`src/rtl/mem_access_unit.sv`:
```
// MEM-stage data-memory access unit: issues one request per load/store,
// stalls the front of the pipeline until the access completes, and drives the MEM/WB register.
module mem_access_unit (
  input  logic        clk_i,
  input  logic        rst_i,
  input  logic        RegWrite_i,
  input  logic        MemWrite_i,
  input  logic        MemRead_i,
  input  logic        Mem2Reg_i,
  input  logic [31:0] ALU_data_i,
  input  logic [31:0] writeData_i,
  input  logic [4:0]  RDaddr_i,
  output logic        dmem_req_o,
  output logic        dmem_we_o,
  output logic [31:0] dmem_addr_o,
  output logic [31:0] dmem_wdata_o,
  input  logic        dmem_ack_i,
  input  logic [31:0] dmem_rdata_i,
  output logic        stall_o,
  output logic        RegWrite_o,
  output logic        Mem2Reg_o,
  output logic [31:0] ReadData_o,
  output logic [31:0] ALU_data_o,
  output logic [4:0]  RDaddr_o,
  output logic        misalign_o,
  output logic        err_o
);

  typedef enum logic [1:0] {IDLE, REQ, RESP} state_t;

  state_t      state;
  logic [7:0]  timeout_cnt;
  logic        abort;
  logic        we_q;
  logic [31:0] rdata_q;

  logic mem_op;
  logic aligned;
  logic access_start;

  assign mem_op       = MemRead_i | MemWrite_i;
  assign aligned      = (ALU_data_i[1:0] == 2'b00);
  assign access_start = (state == IDLE) && mem_op && aligned;

  // NOTE: stall_o must be combinational so the pipeline freezes in the same
  // cycle the access is first seen; a registered stall would lose one instruction.
  assign stall_o   = access_start || (state == REQ);
  assign dmem_we_o = dmem_req_o & we_q;

  // NOTE: all state updates use non-blocking assignments so every register
  // samples the pre-edge values, independent of statement order.
  always_ff @(posedge clk_i) begin
    if (rst_i) begin
      state        <= IDLE;
      timeout_cnt  <= 8'd0;
      abort        <= 1'b0;
      we_q         <= 1'b0;
      rdata_q      <= 32'd0;
      dmem_req_o   <= 1'b0;
      dmem_addr_o  <= 32'd0;
      dmem_wdata_o <= 32'd0;
      RegWrite_o   <= 1'b0;
      Mem2Reg_o    <= 1'b0;
      ReadData_o   <= 32'd0;
      ALU_data_o   <= 32'd0;
      RDaddr_o     <= 5'd0;
      misalign_o   <= 1'b0;
      err_o        <= 1'b0;
    end else begin
      misalign_o <= 1'b0;
      err_o      <= 1'b0;
      case (state)
        IDLE: begin
          if (access_start) begin
            // Bubble into MEM/WB while the instruction waits in EX/MEM.
            RegWrite_o   <= 1'b0;
            Mem2Reg_o    <= 1'b0;
            dmem_req_o   <= 1'b1;
            dmem_addr_o  <= ALU_data_i;
            dmem_wdata_o <= writeData_i;
            we_q         <= MemWrite_i;
            timeout_cnt  <= 8'd0;
            abort        <= 1'b0;
            state        <= REQ;
          end else begin
            // A misaligned access retires without writing back.
            RegWrite_o <= RegWrite_i & ~mem_op;
            Mem2Reg_o  <= Mem2Reg_i;
            ALU_data_o <= ALU_data_i;
            RDaddr_o   <= RDaddr_i;
            ReadData_o <= 32'd0;
            misalign_o <= mem_op;
          end
        end
        REQ: begin
          RegWrite_o <= 1'b0;
          Mem2Reg_o  <= 1'b0;
          if (dmem_ack_i) begin
            rdata_q    <= we_q ? 32'd0 : dmem_rdata_i;
            dmem_req_o <= 1'b0;
            state      <= RESP;
          end else begin
            timeout_cnt <= timeout_cnt + 8'd1;
            // Count 254 -> 255 ends the 255th unacknowledged request cycle.
            if (timeout_cnt == 8'd254) begin
              abort      <= 1'b1;
              rdata_q    <= 32'd0;
              dmem_req_o <= 1'b0;
              state      <= RESP;
            end
          end
        end
        RESP: begin
          RegWrite_o <= RegWrite_i & ~abort;
          Mem2Reg_o  <= Mem2Reg_i;
          ALU_data_o <= ALU_data_i;
          RDaddr_o   <= RDaddr_i;
          ReadData_o <= abort ? 32'd0 : rdata_q;
          err_o      <= abort;
          abort      <= 1'b0;
          state      <= IDLE;
        end
        default: state <= IDLE;
      endcase
    end
  end

endmodule

```
`config.mk`:
```
export PLATFORM = asap7
export DESIGN_NAME = mem_access_unit
export DESIGN_NICKNAME = d
export VERILOG_FILES = /design/src/rtl/mem_access_unit.sv
export SDC_FILE = /design/constraint.sdc
export NUM_CORES = 1
export LEC_CHECK = 0
export BUFFER_PORTS_ARGS = -buffer_cell BUFx3_ASAP7_75t_R
export CAP_MARGIN = 15
export CORE_MARGIN = 0.5
export CORE_UTILIZATION = 57
export CORNER = TC
export CTS_CLUSTER_SIZE = 10
export DETAILED_ROUTE_END_ITERATION = 16
export PLACE_DENSITY = 0.9
export SLEW_MARGIN = 20
export SYNTH_ARGS = -nofsm -noshare
export SYNTH_HDL_FRONTEND = slang
export SYNTH_SLANG_ARGS = --single-unit
```
`constraint.sdc`:
```
# times in ps, capacitances in fF
create_clock -name clk_i -period 720 [get_ports clk_i]
set_clock_uncertainty 10 [all_clocks]
set_input_delay 36 -clock clk_i [delete_from_list [all_inputs] [get_ports clk_i]]
set_output_delay 36 -clock clk_i [all_outputs]
set_load 1 [all_outputs]
```
==> results of run 1 <==
per-stage QoR:
step	area (um^2)	setup WS [ps]	hold WS [ps]
floorplan	106	453	20.7
global placement	126	300	44.2
detailed placement	126	292	44.4
CTS	149	286	-26.6
global route	150	250	-0.116
finish	150	253	4.86
layout make-up:
| class | instances | share of cell area, % |
|---|---|---|
| timing repair buffer | 499 | 26.8 |
| inverter | 183 | 5.33 |
| clock inverter | 7 | 0.931 |
| clock buffer | 25 | 3.43 |
| tap | 100 | 1.94 |
| multi-input combinational | 371 | 26.3 |
| sequential | 182 | 35.3 |
synth_stat cells (all sizes together):
library cell and instances:
INV 183, DFFHQN 182, OA211 103, AO21 70, BUF 65, AND2 38, OR2 38, AO32 33
OAI22 32, AND3 10, NOR2 8, OA21 7, NAND2 6, OR3 5, OR5 4, AND4 3
AO31 3, AOI21 3, AO22 2, OR4 2, NOR3 1, OA22 1, OA31 1, XOR2 1
sequential cells by signal, indices dropped and copies added (netlist names):
signal	count
abort	1
rdata_q	32
err_o	1
RDaddr_o	5
state	2
Mem2Reg_o	1
ALU_data_o	32
dmem_wdata_o	32
we_q	1
misalign_o	1
dmem_addr_o	32
ReadData_o	32
timeout_cnt	8
RegWrite_o	1
dmem_req_o	1
worst min-delay path by stage:
stage	to	slack, ps	depth (start not counted)
after global placement	timeout_cnt[6]	44	2
after global routing	dmem_wdata_o[22]	-0.1	4
after CTS	dmem_addr_o[23]	-27	2
after floorplan	timeout_cnt[6]	21	1
final	dmem_wdata_o[22]	5	4
after detailed placement	timeout_cnt[6]	44	2
tightest hold or removal path, stage by stage:
cell,delay (ps)
BUFx2,15
BUFx3,16
BUFx2,17
OA211x2,30
kinds of logic after synthesis:
group	Yosys count	synth area share (%)
AOI/OAI and AO/OA	255	27.5
buffers and inverters	248	12.4
DFF	182	50.2
and+or+nand+nor	115	9.77
xor gates and xnor gates	1	0.152
metal layers:
layer / routed length (um) / GRT usage (%)
M2: 932 / 33.3
M3: 1630 / 35.1
M4: 401 / 5.47
M5: 118 / 4.82
M6: 0 / 0
M7: 0 / 0
what timing repair did:
item	4_1_cts	5_1_grt
hold buffers	225	18
endpoints found under the setup margin	0	0
endpoints found under the hold margin	140	12
placed cells by master (no fill, tap or decap), drive strengths merged, types with 10 or more instances in the layout:
cell,count
OA211,103
INV,187
OAI22,32
AO21,70
AND3,10
BUF,524
AO32,33
OR2,38
AND2,38
DFFHQN,182
where the power goes:
part	internal (W)	switching (W)	total, W
registers	0.000318	0.00000626	0.000324
clock network	0.000155	0.000122	0.000277
logic	0.0000713	0.0000560	0.000127
total	0.000544	0.000185	0.000729
==> impl_results.md, run 1 <==
* Outcome: complete, no violations
* First-pass GRT wire length at 4410 um
* Post-synth cell types at 26
* DR vias at 9670
* Register area at 53.1 um^2
* RSZ-0062 raised after global routing: false
* Pre-antenna DRT Iters at 4
* Nets at 1362
* Fmax at 2140 MHz
* Synthesized area per cell at 0.132 um^2
* FP Rows at 50
* Count of maximum capacitance violations at 0
* Slowest-stage cell, CP: OA211x2
* Drt drc at 0
* Crit path from: state[1]
* Total power at 0.000729 W
* R2R Path Start: state[1]
* GRT Total Usage at 16.2%
* Min Tclk post-route at 467 ps
* Synth Register Bits at 182
* Gp weighted congestion at 0.564
* H-tree Lvls at 4
* CP bufs+invs at 2
* Die ar. at 214 um^2
* Non-filler cells, final at 1367
* Worst VDD drop at 2380 uV
* Total CTS buffers at 17
* Buffers on Ports at 247
* CP max FO at 49
* Critical Path RT at 788 ps
* Hold Violations, Final at 0
* Total stage count of the critical path at 6
* R2R Setup Slk at 253 ps
* Slew HR at 31.4%
* Clock Latency Late Sink at 84 ps
* Pleak at 147 nW
* Critical path class: reg -> reg
* Crit path top cell by count: BUFx3
* Detailed Place HPWL at 1530 um
* Die X at 14.6 um
* CP Launch Type: flop
* Yosys top cell by area: DFFHQNx1
* Critical Path Sink Type: flop
* Vias per cell at 7.07
* Worst Setup EP: ReadData_o[10]
* Synth top area share at 50.2%
* Top delay family on crit path: compound AO/OA/AOI/OAI gates
* Final ANT Viol Nets at 0
* Netlist Area Pre-Place at 106 um^2
* Post-synthesis sequential area ratio at 50.2%
* Initial Util at 57.7%
* Worst Tran Pin Value at 219 ps
* Area contributors post-synth: DFFHQNx1 50%, OA211x2 11%, INVx1 7.6%, AO21x1 5.8%, OAI22x1 4.4%
* Post_cts resized at 0
* Setup TNS at 0 ps
* Fin crit share at 64.9%
* Routed wire length at 3080 um
* Iteration-0 DRC Markers at 300
* Post-CTS Setup Bufs at 0
* Syn_nets at 909
* Max-slew violations at 0
* Area Overhead vs Synth at 42.3%
* FILL cells at 665
* Core ar. at 183 um^2
* Yosys warnings at 1
* Post-DR wirelength/cell at 2.25 um
* Clk root buf: BUFx4
* Path depth of the worst reg2reg path at 6
* P per Cell Area at 4850 nW/um^2
* Vert. Die Dim at 14.6 um
* Clock buffer depth at 2
* Worst reg2reg endpoint: ReadData_o[10]
* Via count of the first global-routing pass at 8955
* CTS tree: done
* Cells along the critical path: OA211x2, BUFx3, AOI21x1, BUFx3, OAI22x1, AND2x2
* CTS sink cnt at 182
* Final Util at 82.2%
* Ports at 248
* Clk pin slew, worst setup/hold paths at 18 ps
* Placed cells at 1090
* WP data arrival at 535 ps
* Largest net degree at the start of global routing at 90
* Antenna diodes at 0
* Setup-failing EPs final at 0
* Syn Inst Count at 801
* Area of the multi-input gates at 39.5 um^2
* Share of layout cells above drive strength 1 at 57.1%
* Min-delay src: writeData_i[22]
* Hold WC Path Type: in -> reg
* GRT overflow at 0
* Critical path's largest stage delay at 89 ps
Note: power is estimated with default switching activity, not from simulation.
==> run 2, diff against run 1 <==
CORE_UTILIZATION = 48   (was 57)
PLACE_DENSITY = 0.81   (was 0.9)
clock period = 430 ps   (was 720 ps; I/O delays follow)
==> run 2 against run 1 <==
Via count is 1.4% higher. Flip-flop and latch count unchanged. Sequential share of layout area down 1.8 points. Power grew 66%. Critical path depth fell by 2. Cell area grew 5.3%. Non-clock buffer count is 109 higher. Hold slack worse by 3.6 ps. Final cell count is 8.5% higher. Wire length is 6.4% lower. Combinational power is 81% higher.
==> impl_results.md, run 2 (same netlist as run 1, synthesis figures left out) <==
* Outcome: complete, no violations
* CP max FO at 16 (-67%)
* Iteration-0 DRC Markers at 262 (-13%)
* Vert. Die Dim at 15.8 um (+8.4%)
* Critical Path RT at 399 ps (-389 ps)
* First-pass GRT wire length at 4040 um (-8.4%)
* Gp weighted congestion at 0.555 (-1.6%)
* Fin crit share at 77.9%
* Cell Area, Placed at 127 um^2 (+0.72%)
* Buffers on Ports at 247 (unchanged)
* GRT Total Usage at 12.4% (-3.8 points)
* Hold_buf cts at 228 (+1.3%)
* Antenna diodes at 0 (unchanged)
* CTS tree: done
* RSZ-0062 raised after global routing: false
* Top delay family on crit path: simple AND/OR/NAND/NOR gates
* Crit path top cell by count: NAND2x1
* Pre-antenna DRT Iters at 4 (unchanged)
* Vias per cell at 6.61 (-6.6%)
* Hold slack at 1.26 ps (-3.60 ps)
* Nets at 1471 (+8.0%)
* Total CTS buffers at 17 (unchanged)
* Clock Latency Late Sink at 85 ps (about the same)
* Initial Util at 49.0% (-8.8 points)
* CP Launch Type: flop
* Clk pin slew, worst setup/hold paths at 18 ps (about the same)
* Min Tclk post-route at 335 ps
* Clock buffer depth at 2 (unchanged)
* DR vias at 9802 (+1.4%)
* Most frequent cells in the layout: 349 x BUFx2, 256 x BUFx3, 182 x DFFHQNx1, 182 x INVx1, 103 x OA211x2
* Cells along the critical path: OA211x2, NAND2x1, NAND2x1, BUFx3
* Drt drc at 0 (unchanged)
* P per Cell Area at 7650 nW/um^2 (+58%)
* Setup TNS at 0 ps (unchanged)
* Hold WC Path Type: in -> reg
* Die X at 15.8 um (+8.4%)
* Ports at 248 (unchanged)
* Slowest-stage cell, CP: NAND2x1
* Critical path's largest stage delay at 67 ps (-22 ps)
* WP data arrival at 303 ps (-232 ps)
* Critical path class: reg -> out
* Setup-failing EPs final at 0 (unchanged)
* CP bufs+invs at 1 (-1)
* Worst VDD drop at 3540 uV (+48%)
* Share of layout cells above drive strength 1 at 60.5% (+3.4 points)
* FP Rows at 54 (+8.0%)
* Design Area, Final at 158 um^2 (+5.3%)
* Most common cell after layout, fill and taps aside: BUFx2
* Via count of the first global-routing pass at 8767 (-2.1%)
* Die ar. at 251 um^2 (+17%)
* Area Overhead vs Synth at 49.8%
* Clk root buf: BUFx4
* Max-slew violations at 0 (unchanged)
* Slew HR at 13.7% (-18 points)
* GRT overflow at 0 (unchanged)
* Critical Path Sink Type: primary output
* Final ANT Viol Nets at 0 (unchanged)
* Core ar. at 216 um^2 (+18%)
* Pleak at 157 nW (+6.7%)
* Largest net degree at the start of global routing at 115 (+28%)
* Fmax at 2990 MHz
* Hold Violations, Final at 0 (unchanged)
* Detailed Place HPWL at 1520 um (-0.29%)
* Worst Tran Pin Value at 276 ps (+56.7 ps)
* Count of maximum capacitance violations at 0 (unchanged)
* H-tree Lvls at 4 (unchanged)
* Post-DR wirelength/cell at 1.95 um (-14%)
* Post-CTS Setup Bufs at 0 (unchanged)
* Routed wire length at 2890 um (-6.4%)
* CTS sink cnt at 182 (unchanged)
* Post_cts resized at 0 (unchanged)
## run 2: changes by cell type in the layout (fill, tap and decap cells not counted), sizes merged
cell / delta
BUF: +106
INV: +2
## run 2: layer usage
layer / global-route usage [%] / vias up / wire (um)
M7: 0 / - / 0
M6: 0 / 0 / 0
M5: 3.88 / 0 / 104
M4: 3.53 / 139 / 318
M3: 25.7 / 728 / 1480
M2: 27.4 / 5145 / 978
M1: - / 3790 / -
## run 2: path summary, 6_finish.rpt
| path | startpoint | end | slack (ps) | depth (start not counted) |
|---|---|---|---|---|
| worst min register to register | dmem_addr_o[1] | dmem_addr_o[1] | 51 | 2 |
| worst max-delay path | state[1] | stall_o | 95 | 4 |
| worst max register to register | timeout_cnt[0] | rdata_q[30] | 100 | 5 |
| worst min-delay path | MemRead_i | abort | 1 | 5 |
## run 2: through the flow
stage / cells / total power [W] / util [%] / worst slack, ps
2_1_floorplan: 801 / 0.000666 / - / 163
3_3_place_gp: 1103 / 0.000728 / 58.7 / 126
3_5_place_dp: 1103 / 0.000729 / 58.7 / 122
4_1_cts: 1362 / 0.00119 / 69.3 / 91.1
5_1_grt: 1483 / 0.00124 / 73.4 / 78.0
6_report: 1483 / 0.00121 / 73.4 / 95.1
## run 2: area by class of cell
cell class,count,area (um^2)
fill,889,57.4
timing repair buffer,608,48.3
inverter,183,8.02
clock buffer,22,4.68
multi-input combinational,371,39.5
tap,108,3.15
sequential,182,53.1
clock inverter,9,1.53
## run 2: worst min-delay path, stage by stage
cell    delay, ps
BUFx3          13
NOR2x1         10
OR3x1          29
AO21x1         20
AND4x1         16
## run 2: power breakdown
part	internal [W]	switching (W)
logic	0.000134	0.0000953
clock network	0.000239	0.000201
registers	0.000532	0.00000883
